$ cat src/rtl/mask_row_serializer.sv
// rtl/mask_row_serializer.sv - two-row mask buffer streaming rows as serial beats to the sensor
module mask_row_serializer #(
    parameter int maxImageSensorCols = 64,
    parameter int maxImageSensorRows = 64,
    parameter int serialWidth        = 8
) (
    input  logic                                  clk,
    input  logic                                  rst_n,
    input  logic                                  clk_en,
    input  logic [1:0]                            imageSensorResolution,
    input  logic [0:maxImageSensorCols-1]         mg_mask,
    input  logic                                  rp_valid,
    output logic                                  ms_ready,
    output logic [serialWidth-1:0]                ms_data,
    output logic                                  ms_valid,
    input  logic                                  ms_ready_in,
    output logic                                  ms_row_start,
    output logic                                  ms_frame_end,
    output logic [$clog2(maxImageSensorRows)-1:0] ms_row_idx,
    output logic                                  ms_overflow
);

    localparam int MAX_BEATS = maxImageSensorCols / serialWidth;
    localparam int BEAT_W    = (MAX_BEATS > 1) ? $clog2(MAX_BEATS) : 1;
    localparam int ROW_W     = $clog2(maxImageSensorRows);
    localparam int COL_W     = $clog2(maxImageSensorCols);

    typedef logic [BEAT_W:0] beat_cnt_t;
    typedef logic [ROW_W:0]  row_cnt_t;

    localparam beat_cnt_t BEATS_FULL = beat_cnt_t'(MAX_BEATS);
    localparam row_cnt_t  ROWS_FULL  = row_cnt_t'(maxImageSensorRows);

    typedef enum logic {
        IDLE = 1'b0,
        SEND = 1'b1
    } state_t;

    state_t                        state_q, state_d;
    logic [BEAT_W-1:0]             beat_q, beat_d;
    logic [ROW_W-1:0]              row_idx_q, row_idx_d;
    logic [1:0]                    res_q, res_d;
    logic                          wr_ptr_q, wr_ptr_d;
    logic                          rd_ptr_q, rd_ptr_d;
    logic [1:0]                    count_q, count_d;
    logic                          overflow_q, overflow_d;
    logic                          ready_q, ready_d;
    logic [maxImageSensorCols-1:0] row_mem_q [2];

    logic [maxImageSensorCols-1:0] row_in;
    logic [maxImageSensorCols-1:0] head_row;
    logic [COL_W-1:0]              bit_off;
    beat_cnt_t                     beats_last;
    row_cnt_t                      rows_last;
    logic                          sending;
    logic                          last_beat;
    logic                          last_row;
    logic                          xfer;
    logic                          pop;
    logic                          wr_accept;
    logic                          wr_drop;

    // Repack the column-ordered input so bit k of the stored row is column k.
    always_comb begin
        row_in = '0;
        for (int k = 0; k < maxImageSensorCols; k++) begin
            row_in[k] = mg_mask[k];
        end
    end

    // Row geometry for the latched resolution and the beat/pop/write qualifiers.
    always_comb begin
        beats_last = (BEATS_FULL >> res_q) - beat_cnt_t'(1);
        rows_last  = (ROWS_FULL >> res_q) - row_cnt_t'(1);
        sending    = (state_q == SEND);
        last_beat  = ({1'b0, beat_q} == beats_last);
        last_row   = ({1'b0, row_idx_q} == rows_last);
        xfer       = sending && ms_ready_in && clk_en;
        pop        = xfer && last_beat;
        // A full buffer still takes a row when the head row leaves on this same edge.
        wr_accept  = clk_en && rp_valid && ((count_q != 2'd2) || pop);
        wr_drop    = clk_en && rp_valid && !wr_accept;
    end

    // FIFO pointer, occupancy, ready and sticky overflow next-state.
    always_comb begin
        wr_ptr_d   = wr_ptr_q ^ wr_accept;
        rd_ptr_d   = rd_ptr_q ^ pop;
        count_d    = count_q;
        case ({wr_accept, pop})
            2'b10:   count_d = count_q + 2'd1;
            2'b01:   count_d = count_q - 2'd1;
            default: count_d = count_q;
        endcase
        ready_d    = (count_d != 2'd2);
        overflow_d = overflow_q | wr_drop;
    end

    // Beat/row sequencing; resolution is only resampled when a frame begins.
    always_comb begin
        state_d   = state_q;
        beat_d    = beat_q;
        row_idx_d = row_idx_q;
        res_d     = res_q;
        case (state_q)
            IDLE: begin
                if (count_q != 2'd0) begin
                    state_d = SEND;
                    beat_d  = '0;
                    if (row_idx_q == '0) begin
                        res_d = imageSensorResolution;
                    end
                end
            end
            SEND: begin
                if (xfer) begin
                    if (last_beat) begin
                        beat_d    = '0;
                        row_idx_d = last_row ? '0 : row_idx_q + 1'b1;
                        if (count_d != 2'd0) begin
                            state_d = SEND;
                            if (last_row) begin
                                res_d = imageSensorResolution;
                            end
                        end else begin
                            state_d = IDLE;
                        end
                    end else begin
                        beat_d = beat_q + 1'b1;
                    end
                end
            end
            default: state_d = IDLE;
        endcase
    end

    // Control and status registers; clk_en low freezes everything.
    always_ff @(posedge clk or negedge rst_n) begin
        if (!rst_n) begin
            state_q    <= IDLE;
            beat_q     <= '0;
            row_idx_q  <= '0;
            res_q      <= 2'b00;
            wr_ptr_q   <= 1'b0;
            rd_ptr_q   <= 1'b0;
            count_q    <= 2'd0;
            overflow_q <= 1'b0;
            ready_q    <= 1'b1;
        end else if (clk_en) begin
            state_q    <= state_d;
            beat_q     <= beat_d;
            row_idx_q  <= row_idx_d;
            res_q      <= res_d;
            wr_ptr_q   <= wr_ptr_d;
            rd_ptr_q   <= rd_ptr_d;
            count_q    <= count_d;
            overflow_q <= overflow_d;
            ready_q    <= ready_d;
        end
    end

    // Row storage; occupancy is tracked by count_q so the array needs no reset.
    always_ff @(posedge clk) begin
        if (wr_accept) begin
            row_mem_q[wr_ptr_q] <= row_in;
        end
    end

    // Beat selection from the head row; outputs derive only from registers so they hold during stalls.
    always_comb begin
        head_row     = row_mem_q[rd_ptr_q];
        bit_off      = COL_W'(beat_q * serialWidth);
        ms_valid     = sending;
        ms_data      = sending ? head_row[bit_off +: serialWidth] : '0;
        ms_row_start = sending && (beat_q == '0);
        ms_frame_end = sending && last_beat && last_row;
        ms_row_idx   = row_idx_q;
        ms_overflow  = overflow_q;
        ms_ready     = ready_q;
    end

endmodule

$ cat config.mk
export PLATFORM = ihp-sg13g2
export DESIGN_NAME = mask_row_serializer
export DESIGN_NICKNAME = d
export VERILOG_FILES = /design/src/rtl/mask_row_serializer.sv
export SDC_FILE = /design/constraint.sdc
export NUM_CORES = 1
export LEC_CHECK = 0
export ABC_AREA = 1
export BUFFER_PORTS_ARGS = -buffer_cell sg13g2_buf_2
export CORE_MARGIN = 20
export CORE_UTILIZATION = 50
export CTS_CLUSTER_DIAMETER = 80
export CTS_CLUSTER_SIZE = 7
export DETAILED_ROUTE_END_ITERATION = 12
export GPL_ROUTABILITY_DRIVEN = 0
export PLACE_DENSITY = 0.69
export SLEW_MARGIN = 20
export SYNTH_ARGS = -nofsm -noshare
export SYNTH_HDL_FRONTEND = slang
export SYNTH_SLANG_ARGS = --single-unit
$ cat constraint.sdc
create_clock -name clk -period 2.3 [get_ports clk]
set_input_delay 0.115 -clock clk [delete_from_list [all_inputs] [get_ports clk]]
set_output_delay 0.115 -clock clk [all_outputs]
set_load 0.05 [all_outputs]
# After elaboration in Yosys (flattened, before gate mapping)
# Memory sizes are Yosys's and may differ from the RTL's.
# Index checks and enable logic that the tools add are counted.
# word_totals
register_bits	18
ramBits	128
in_bits	71
out_inout_bits	19
word_cells	74
memories	1
# classes
n_addsub	6
eq_ne	12
shifts	3
muxes	21
bitwise_logic	4
reduce_logical	18
# memory_table
name	words	word_bits	rd	rd_clocked_by_memory_dff	wr	line_no	text
row_mem_q	2	64	1	0	1	48	logic [maxImageSensorCols-1:0] row_mem_q [2];
# op_table
cell	n
$shiftx 64x7->8	1
$mux 2	6
$logic_and 1x1->1	9
$mux 3	3
$mux 8	1
$ne 2x1->1 const B	4
$ne 2x2->1 const B	4
$pmux 2 s2	2
$eq 6x7->1	1
$reduce_and 7->1	1
$shr 7x2->7 const A	1
$sub 7x1->7 const B	1
$add 6x1->6 const B	1
$logic_not 6->1	1
$mux 1	6
$mux 6	1
$pmux 3 s2	1
$eq 3x4->1	1
$reduce_and 4->1	1
$reduce_bool 2->1	2
$shr 4x2->4 const A	1
$sub 4x1->4 const B	1
$add 3x1->3 const B	1
$logic_not 3->1	1
other kinds (11)	12

# Depth between registers and ports, before layout
# Gate-level depths: netlist of the first run.
# depth
word_depth	13
ltp_mapped	17
mapped_depth_nobuf	15

# Least setup slack after synthesis of the first run
# OpenSTA, ideal clock, no wires.
# synth_path
path_type	flip-flop to flip-flop
start	register state_q (netlist: ms_valid)
end	register res_q[0]
setup_time_ns	0.118
arrival_time_ns	1.303
required_ns	2.182
path_slack_ns	0.878
stages_incl_launch_ff	15
n_path_buf	1
synth_period_minus_slack_ns	1.422
path_cell_list	dfrbpq_1 > and3_1 > nand4_1 > buf_4 > inv_4 > nand2_2 > nand2_1 > nand2b_1 > nand2_2 > nand2_2 > nand2_2 > nand2_2 > nand2_2 > nand2_2 > nand2_2
# synth_via
elab_chain_cells	10
word_cells_on_any_way	18
cone_classes	eq/ne: 8; mux: 2; bitwise: 1; reduce/logical: 7
# synth_lines
element	line_no	text
from (decl)	39	state_t state_q, state_d;
from (signal assigned)	150	state_q <= state_d;
$logic_and 1x1->1 (2 in series)	78	xfer = sending && ms_ready_in && clk_en;
$logic_and 1x1->1	79	pop = xfer && last_beat;
$logic_or 1x1->1	81	wr_accept = clk_en && rp_valid && ((count_q != 2'd2) || pop);
$logic_and 1x1->1	81	
$eq 2x1->1 / $eq 2x2->1 (equally long branches)	90	case ({wr_accept, pop})
$pmux 2 s2	90	
$reduce_bool 2->1	120	if (count_d != 2'd0) begin
$ne 2x1->1 (no source line)	--	
$reduce_and 7->1 (no source line)	--	
to (signal assigned)	153	res_q <= res_d;
to (decl)	42	logic [1:0] res_q, res_d;
# Parallel ways exist; a longest one is shown, timed or not.
# A chain may end at the register's enable or synchronous reset.

# Final worst setup path of the first run
# layout_path
start	register beat_q[0]
end	output ms_data[1]
# layout_via
elab_chain_cells	2
# layout_lines
element	line_no	text
from (decl)	40	logic [BEAT_W-1:0] beat_q, beat_d;
from (signal assigned)	151	beat_q <= beat_d;
$shiftx 64x7->8	174	ms_data = sending ? head_row[bit_off +: serialWidth] : '0;
$mux 8	174	
to (decl)	14	output logic [serialWidth-1:0] ms_data,
# Every way passes these cells.

==> flow_summary.yaml, run 1 <==
status:
  status: "complete, but fails checks"
  violations: "fanout limit"
logic_synthesis:
  yosysWarnings: 1
  ys_types: 28
  syn_area_um2: 12500
  synthCells: 774
  yosys.area.top_type: "dfrbpq_1"
  ys_seq_area_share_pct: 57.0
  avgSynthCellArea_um2: 16.2
  synth_top_area_share_pct: 57.0
  ys_ff_latch: 146
  yosys-top-cells-area: "dfrbpq_1, nand2_1, o21ai_1, a22oi_1, inv_1"
timing:
  rsz0062_at_grt: "false"
  worst_hold_slack_ns: 0.0768
  clock_skew_ns: 0.0128
  relSlewSlack_pct: 83.0
  period_needed_ns: 1.99
  tns_ns: 0
  drv_fanout: 1
  drv_slew: 0
  min_period_over_period_pct: 86.5
  finalHoldViolCount: 0
  finalSetupViolations: 0
  tightestPinTransition_ns: 0.428
  max_freq_mhz: 503
pwr:
  power.total_mw: 11.0
  p_leak_nw: 596
  powerDensity_nw_per_um2: 650
  power_frac_clock_pct: 27.1
  power_frac_seq_pct: 49.6
  p_comb_share_pct: 23.3
  p_int_mw: 7.98
  ir_worst_vdd_v: 0.0129
  p_switching_mw: 3.00
  swShare_pct: 27.3
layout:
  fin_util_pct: 69.1
  area_growth_pct: 34.8
  final_nets: 1204
  final_cell_mix: "nand2_1, dfrbpq_1, o21ai_1, tiehi, inv_1"
  multi_input_area_um2: 4320
  nFillCells: 1159
  n_antenna_cell: 0
  drive_gt1_share_pct: 14.0
  final-seq-area_um2: 7150
  finalNonFillerCells: 1145
  final_common_cell: "nand2_1"
worst_setup_path:
  crit_path_start_kind: "flop"
  critPathCaptureType: "primary output"
  path_class: "flop to primary output"
  crit_required_ns: 2.18
  cp-startpoint: "beat_q[0]"
  r2r_end: "row_mem_q[1][12]"
  worst_ep_arrival_time_ns: 1.87
  crit_path_max_fanout: 8
  worstReg2RegStart: "res_q[1]"
  reg2reg_slack_ns: 0.56
  reg2reg_depth: 11
  cpMaxStageDelayCell: "nor2_1"
  crit_end: "ms_data[1]"
  crit_path_max_incr_delay_ns: 0.25
  path_cells: "nor2_1 > buf_1 > buf_1 > a22oi_1 > nand3_1 > nand3_1 > nand2_1 > buf_2"
detailed_routing:
  drt_first_pass_iters: 5
  drt_iter0_drc: 267
  wl_um: 25700
  drtAntennaViolNets: 0
  via_per_inst: 5.30
  wl_per_cell_um: 22.5
  vias: 6072
  drc: 0
global_route:
  grt_pass1_wl_um: 40200
  grt_antenna_before_repair: 0
  grt_max_degree: 17
  grt_pass1_vias: 6298
  grt.total_usage_pct: 8.89
  grt-ovfl-total: 0
clocking:
  cts_root_buffer: "buf_8"
  cts-resized-gates: 0
  cts_buffers: 49
  clock_latency_ns: 0.37
  clk_pin_slew_ns: 0.02
  cts.path.max_buffers: 3
  cts.htree.levels: 5
  clock_sinks: 146
  cts_tree: "built"
floorplan:
  die_h_um: 198
  die_w_um: 198
  boundaryPins: 90
  die_area_um2: 39400
  taps: 0
  num_rows: 41
  core_um2: 24500
  initial_core_util_pct: 51.2
placement:
  dpl.cell_count: 1013
  post-dp-hpwl_um: 19500
  numPortBuffers: 89
job:
  maxCapViolCount: 0
hold_path:
  min-delay-path-class: "input pin to flop"
  hold_depth: 4
[layer usage]
layer   GRT usage [%]  up-vias  wire length, µm
Metal3           14.8      108            11900
Metal2           21.4     2673            13200
Metal1              -     3291                -
Metal4         0.0796        0              620
Metal5              0        -                0
[layout make-up]
type                    count  area share [%]
flip-flops and latches    146            42.3
clock inverters            14           0.451
multi-input cells         494            25.6
clock buffers              49            8.90
repair buffers            228            14.5
tie cells                 128            5.49
inverters                  86            2.82
[registers in the layout (all words and copies together), names as in the netlist]
| register | count |
|---|---|
| ms_row_idx | 6 |
| count_q | 2 |
| rd_ptr_q | 1 |
| wr_ptr_q | 1 |
| res_q | 2 |
| beat_q | 3 |
| ms_overflow | 1 |
| row_mem_q | 128 |
| ms_ready | 1 |
| ms_valid | 1 |
[synthesized netlist by cell type (all sizes together)]
cell and count:
inv 86, xor2 1, or2 1, xnor2 7, nand2b 5, nand2 209
buf 47, nand3b 1, a21o 2, a21oi 12, nand3 34, nor2 14
o21ai 132, and3 1, nor3 4, nand4 24, and2 1, nor2b 2
dfrbpq 146, tiehi 1, a22oi 44
[worst min-delay path by stage]
| stage | start | end | slack (ns) |
|---|---|---|---|
| 2_1_floorplan | clk_en | ms_ready | 0.19 |
| 3_3_place_gp | row_mem_q[0][43] | row_mem_q[0][43] | 0.28 |
| 3_5_place_dp | row_mem_q[1][63] | row_mem_q[1][63] | 0.28 |
| 4_1_cts | ms_ready_in | beat_q[0] | 0.05 |
| 5_1_grt | ms_ready_in | beat_q[0] | 0.06 |
| 6_report | ms_ready_in | beat_q[0] | 0.08 |
[stage by stage]
step                setup slack (ns)  area (µm²)
CTS                            0.296       16900
global placement               0.666       14200
floorplan                      0.878       13500
global route                   0.168       16900
finish                         0.312       16900
detailed placement             0.576       14200
[cells by family (layout without fill, tap and decap cells)]
family,Yosys count,in the layout,share of synthesized area (%)
AOI/OAI and AO/OA,190,190,14.4
xor gates and xnor gates,8,8,0.926
buffers and inverters,133,377,8.45
DFF,146,146,57.0
other,1,128,0.0579
and+or+nand+nor,296,296,19.1
[critical path, delay by kind of cell (launching register included)]
family                 cells  cell delay, ns
AOI/OAI and AO/OA          1            0.14
and+or+nand+nor            4            0.53
DFF                        1            0.23
buffers and inverters      3            0.61
[power by group through the flow]
stage | Combinational, mW | Sequential [mW] | Clock [mW]
after floorplan | 1.82 | 5.32 | 0
after CTS | 2.55 | 5.45 | 3.01
after global placement | 2.41 | 5.46 | 0
after detailed placement | 2.46 | 5.47 | 0
final | 2.56 | 5.44 | 2.98
after global routing | 2.85 | 5.54 | 3.13
[timing repair]
item | in CTS | in global routing
endpoints found under the hold margin | 134 | 0
hold buffers | 69 | 0
setup buffers | 0 | 0
Power figures use the tool's default switching activity.
==> run 2, diff against run 1 <==
Settings changed: HOLD_SLACK_MARGIN set to 0.03, REMOVE_ABC_BUFFERS set to 1.
==> flow_summary.yaml, run 2 (same netlist as run 1, synthesis figures left out) <==
layout:
  final_cell_mix: "nand2_1, dfrbpq_1, o21ai_1, tiehi, inv_1"
  largest_register_ffs: 128
  finalNonFillerCells: 1146
  final_common_cell: "nand2_1"
  final_nets: 1205
  largest-register: "row_mem_q"
  drive_gt1_share_pct: 14.0
  n_antenna_cell: 0
  stdcell_area_um2: 16900
  area_growth_pct: 34.9
  nFillCells: 1164
  fin_util_pct: 69.1
clocking:
  cts_setup_buffers: 0
  cts.htree.levels: 5
  cts_buffers: 49
  cts_tree: "built"
  clock_latency_ns: 0.37
  clk_pin_slew_ns: 0.03
  clock_sinks: 146
  cts.path.max_buffers: 3
  cts_root_buffer: "buf_8"
detailed_routing:
  drt_first_pass_iters: 4
  drc: 0
  wl_per_cell_um: 22.1
  drt_iter0_drc: 244
  drtAntennaViolNets: 0
  vias: 6015
  via_per_inst: 5.25
  wl_um: 25300
floorplan:
  core_um2: 24500
  die_area_um2: 39400
  die_h_um: 198
  initial_core_util_pct: 51.2
  taps: 0
  boundaryPins: 90
  die_w_um: 198
  num_rows: 41
hold_path:
  worstHoldStart: "ms_ready_in"
  min-delay-path-class: "input pin to flop"
timing:
  relSlewSlack_pct: 80.0
  clock_skew_ns: 0.0148
  tns_ns: 0
  drv_slew: 0
  rsz0062_at_grt: "false"
  period_needed_ns: 2.01
  worst_hold_slack_ns: 0.0623
  min_period_over_period_pct: 87.3
  drv_fanout: 1
  max_freq_mhz: 498
  finalHoldViolCount: 0
  finalSetupViolations: 0
  tightestPinTransition_ns: 0.503
worst_setup_path:
  reg2reg_slack_ns: 0.58
  crit_path_max_fanout: 7
  crit_end: "ms_data[3]"
  crit_required_ns: 2.18
  cp-startpoint: "beat_q[0]"
  worstReg2RegStart: "res_q[1]"
  r2r_end: "row_mem_q[1][12]"
  crit_path_start_kind: "flop"
  critPathCaptureType: "primary output"
  reg2reg_depth: 11
  path_class: "flop to primary output"
  worst_ep_arrival_time_ns: 1.89
job:
  maxCapViolCount: 0
status:
  status: "complete, but fails checks"
  violations: "fanout limit"
global_route:
  grt_antenna_before_repair: 0
  grt_pass1_wl_um: 39700
  grt.total_usage_pct: 8.77
  grt_pass1_vias: 6169
  grt_max_degree: 17
  grt-ovfl-total: 0
pwr:
  p_leak_nw: 595
  ir_worst_vdd_v: 0.0108
  powerDensity_nw_per_um2: 648
placement:
  post-dp-hpwl_um: 18400
  numPortBuffers: 89
  dpl.cell_count: 1014
  placed_area_um2: 14200
==> run 2: cell type report <==
| class | instances | area [µm²] | share of cell area, % |
|---|---|---|---|
| Sequential cell | 146 | 7150 | 42.3 |
| Multi-Input combinational cell | 494 | 4320 | 25.5 |
| Timing Repair Buffer | 229 | 2450 | 14.5 |
| Clock buffer | 49 | 1500 | 8.89 |
| Tie cell | 128 | 929 | 5.49 |
| Inverter | 86 | 477 | 2.82 |
| Clock inverter | 14 | 76.2 | 0.450 |
==> run 2: power by group <==
part / switching (mW) / internal (mW) / total [mW]
sequential: 0.438 / 4.99 / 5.43
combinational: 1.63 / 0.919 / 2.55
clock: 0.902 / 2.08 / 2.98
total: 2.97 / 7.98 / 11.0
==> run 2: through the flow <==
step,setup WS [ns],total power [mW]
5_1_grt,0.134,11.5
2_1_floorplan,-0.190,7.00
6_report,0.291,11.0
3_3_place_gp,0.645,7.86
3_5_place_dp,0.618,7.92
4_1_cts,0.255,11.0
==> run 2: per-layer routing <==
| layer | vias to the layer above | wire (µm) | global-route usage [%] |
|---|---|---|---|
| Metal1 | 3289 | - | - |
| Metal2 | 2646 | 13900 | 22.2 |
| Metal3 | 80 | 10900 | 13.7 |
| Metal4 | 0 | 521 | 0.0569 |
| Metal5 | - | 0 | 0 |
==> run 2: critical path, stage by stage (launching register included) <==
cell,delay [ns]
dfrbpq_1,0.25
inv_2,0.05
nor2_1,0.34
buf_2,0.23
buf_2,0.16
a22oi_1,0.07
nand3_1,0.06
nand3_1,0.12
nand2_1,0.09
buf_2,0.16
==> run 2: how the worst min path moves through the flow <==
stage,end,slack [ns],cells after the start
after floorplan,ms_ready,0.19,1
after global placement,row_mem_q[0][55],0.28,2
after detailed placement,row_mem_q[1][55],0.28,2
after CTS,beat_q[0],0.04,4
after global routing,beat_q[0],0.07,4
final,beat_q[0],0.06,4
==> run 2: repair_timing <==
item / 4_1_cts / 5_1_grt
hold buffers: 69 / 0
endpoints found under the hold margin: 135 / 0
endpoints found under the setup margin: 0 / 0
gates resized for setup: 0 / 0
==> run 3, diff against run 2 <==
Settings changed: CORE_UTILIZATION 50 to 40, PLACE_DENSITY 0.69 to 0.67.
Clock period 2.3 ns to 1.7 ns, I/O delays scaled along.
==> flow_summary.yaml, run 3 (same netlist as run 1, synthesis figures left out) <==
layout:
  nFillCells: 1671
  largest-register: "row_mem_q"
  finalNonFillerCells: 1161
  drive_gt1_share_pct: 16.3
  n_antenna_cell: 0
  area_growth_pct: 37.2
  largest_register_ffs: 128
  final_common_cell: "nand2_1"
  final_cell_mix: "nand2_1, dfrbpq_1, o21ai_1, tiehi, buf_2"
  final_nets: 1220
timing:
  max_freq_mhz: 639
  clock_skew_ns: 0.00552
  finalSetupViolations: 0
  setup_slack_ns: 0.134
  relSlewSlack_pct: 89.3
  period_needed_ns: 1.57
  min_period_over_period_pct: 92.1
  drv_fanout: 1
  finalHoldViolCount: 0
  drv_slew: 0
  tns_ns: 0
  tightestPinTransition_ns: 0.268
global_route:
  grt.total_usage_pct: 7.19
  grt-ovfl-total: 0
  grt_pass1_vias: 6303
  grt_pass1_wl_um: 39500
  grt_max_degree: 17
  grt_antenna_before_repair: 0
floorplan:
  taps: 0
  die_w_um: 217
  initial_core_util_pct: 40.8
  num_rows: 46
  core_um2: 30700
  die_area_um2: 47100
  boundaryPins: 90
  die_h_um: 217
detailed_routing:
  drc: 0
  drt_iter0_drc: 252
  dr_wl_metal4_um: 564
  wl_um: 25300
  vias: 6087
  drt_first_pass_iters: 4
  drtAntennaViolNets: 0
  via_per_inst: 5.24
  metal3WireLength_um: 11300
  metal2Wirelength_um: 13400
  wl_per_cell_um: 21.8
status:
  status: "complete, but fails checks"
  violations: "fanout limit"
worst_setup_path:
  crit_family: "buffers and inverters"
  crit_path_start_kind: "flop"
  reg2reg_depth: 10
  path_class: "flop to primary output"
  cpMaxStageDelayCell: "dfrbpq_2"
  crit_cells: 9
  path_buf_inv: 4
  crit_path_max_fanout: 8
  r2r_end: "row_mem_q[1][27]"
  critPathCaptureType: "primary output"
  worst_ep_arrival_time_ns: 1.48
  worstReg2RegStart: "res_q[1]"
  reg2reg_slack_ns: 0.19
  path_common_cell: "nand2_1"
  crit_path_max_incr_delay_ns: 0.23
  path_cells: "nand2_1 > inv_4 > buf_8 > buf_1 > nand2_1 > nand4_1 > nand3_1 > nand2_1 > buf_2"
  crit_required_ns: 1.62
pwr:
  powerDensity_nw_per_um2: 876
  ir_worst_vdd_v: 0.0311
  p_leak_nw: 970
clocking:
  cts.htree.levels: 5
  cts_tree: "built"
  clock_latency_ns: 0.37
  cts_buffers: 49
  cts.path.max_buffers: 3
  clock_sinks: 146
  cts_root_buffer: "buf_8"
  clk_pin_slew_ns: 0.03
hold_path:
  worstHoldStart: "ms_ready_in"
  min-delay-path-class: "input pin to flop"
  hold_depth: 4
  min_to: "beat_q[0]"
placement:
  numPortBuffers: 89
  post-dp-hpwl_um: 18600
  dpl.cell_count: 1028
  dp_slack_ns: 0.178
job:
  maxCapViolCount: 0
[run 3: worst max-delay path by stage]
stage / to / startpoint / slack (ns)
floorplan: row_mem_q[0][0] / ms_valid / -0.79
global placement: row_mem_q[1][47] / res_q[1] / 0.24
detailed placement: row_mem_q[1][39] / res_q[1] / 0.18
CTS: ms_data[2] / beat_q[0] / 0.007
global route: ms_data[5] / beat_q[1] / -0.006
finish: ms_data[4] / beat_q[0] / 0.13
[run 3: where the power goes]
part	total [mW]	switching (mW)	internal [mW]
Clock	4.04	1.23	2.81
Sequential	7.33	0.574	6.75
Combinational	3.71	2.27	1.44
Total	15.1	4.07	11.0
[run 3: final cells by class]
type	count	area [µm²]	area share, %
Sequential cell	146	7160	41.6
Clock inverter	14	76.2	0.443
Inverter	86	484	2.82
Clock buffer	49	1500	8.74
Timing Repair Buffer	244	2720	15.8
Multi-Input combinational cell	494	4340	25.2
Tie cell	128	929	5.40
[run 3: tightest hold or removal path, stage by stage]
cell and delay [ns]:
buf_2 0.06, and3_1 0.11, a21oi_1 0.09, nor2b_1 0.03
[run 3: timing repair]
item,CTS,global route
hold buffers,69,0
resized for setup,10,11
endpoints found under the hold margin,135,0
setup buffers,0,1
endpoints found under the setup margin,8,8
pin swaps,1,1
[run 3: per-stage QoR]
step           hold WS (ns)  total power [mW]  cell area [µm²]  util [%]
2_1_floorplan         0.159              9.46            12900         -
3_3_place_gp          0.266              10.8            14400      46.9
3_5_place_dp          0.266              10.9            14400      46.9
4_1_cts              0.0421              15.1            17100      55.8
5_1_grt              0.0554              15.8            17200      56.0
6_report             0.0512              15.1            17200      56.0
[run 3: metal layers]
metal   vias to the layer above  GRT usage [%]  part of all wire (%)
Metal1                     3316              -                     -
Metal2                     2705           17.9                    53
Metal3                       66           11.6                    45
Metal4                        0              0                   2.2
Metal5                        -              0                     0
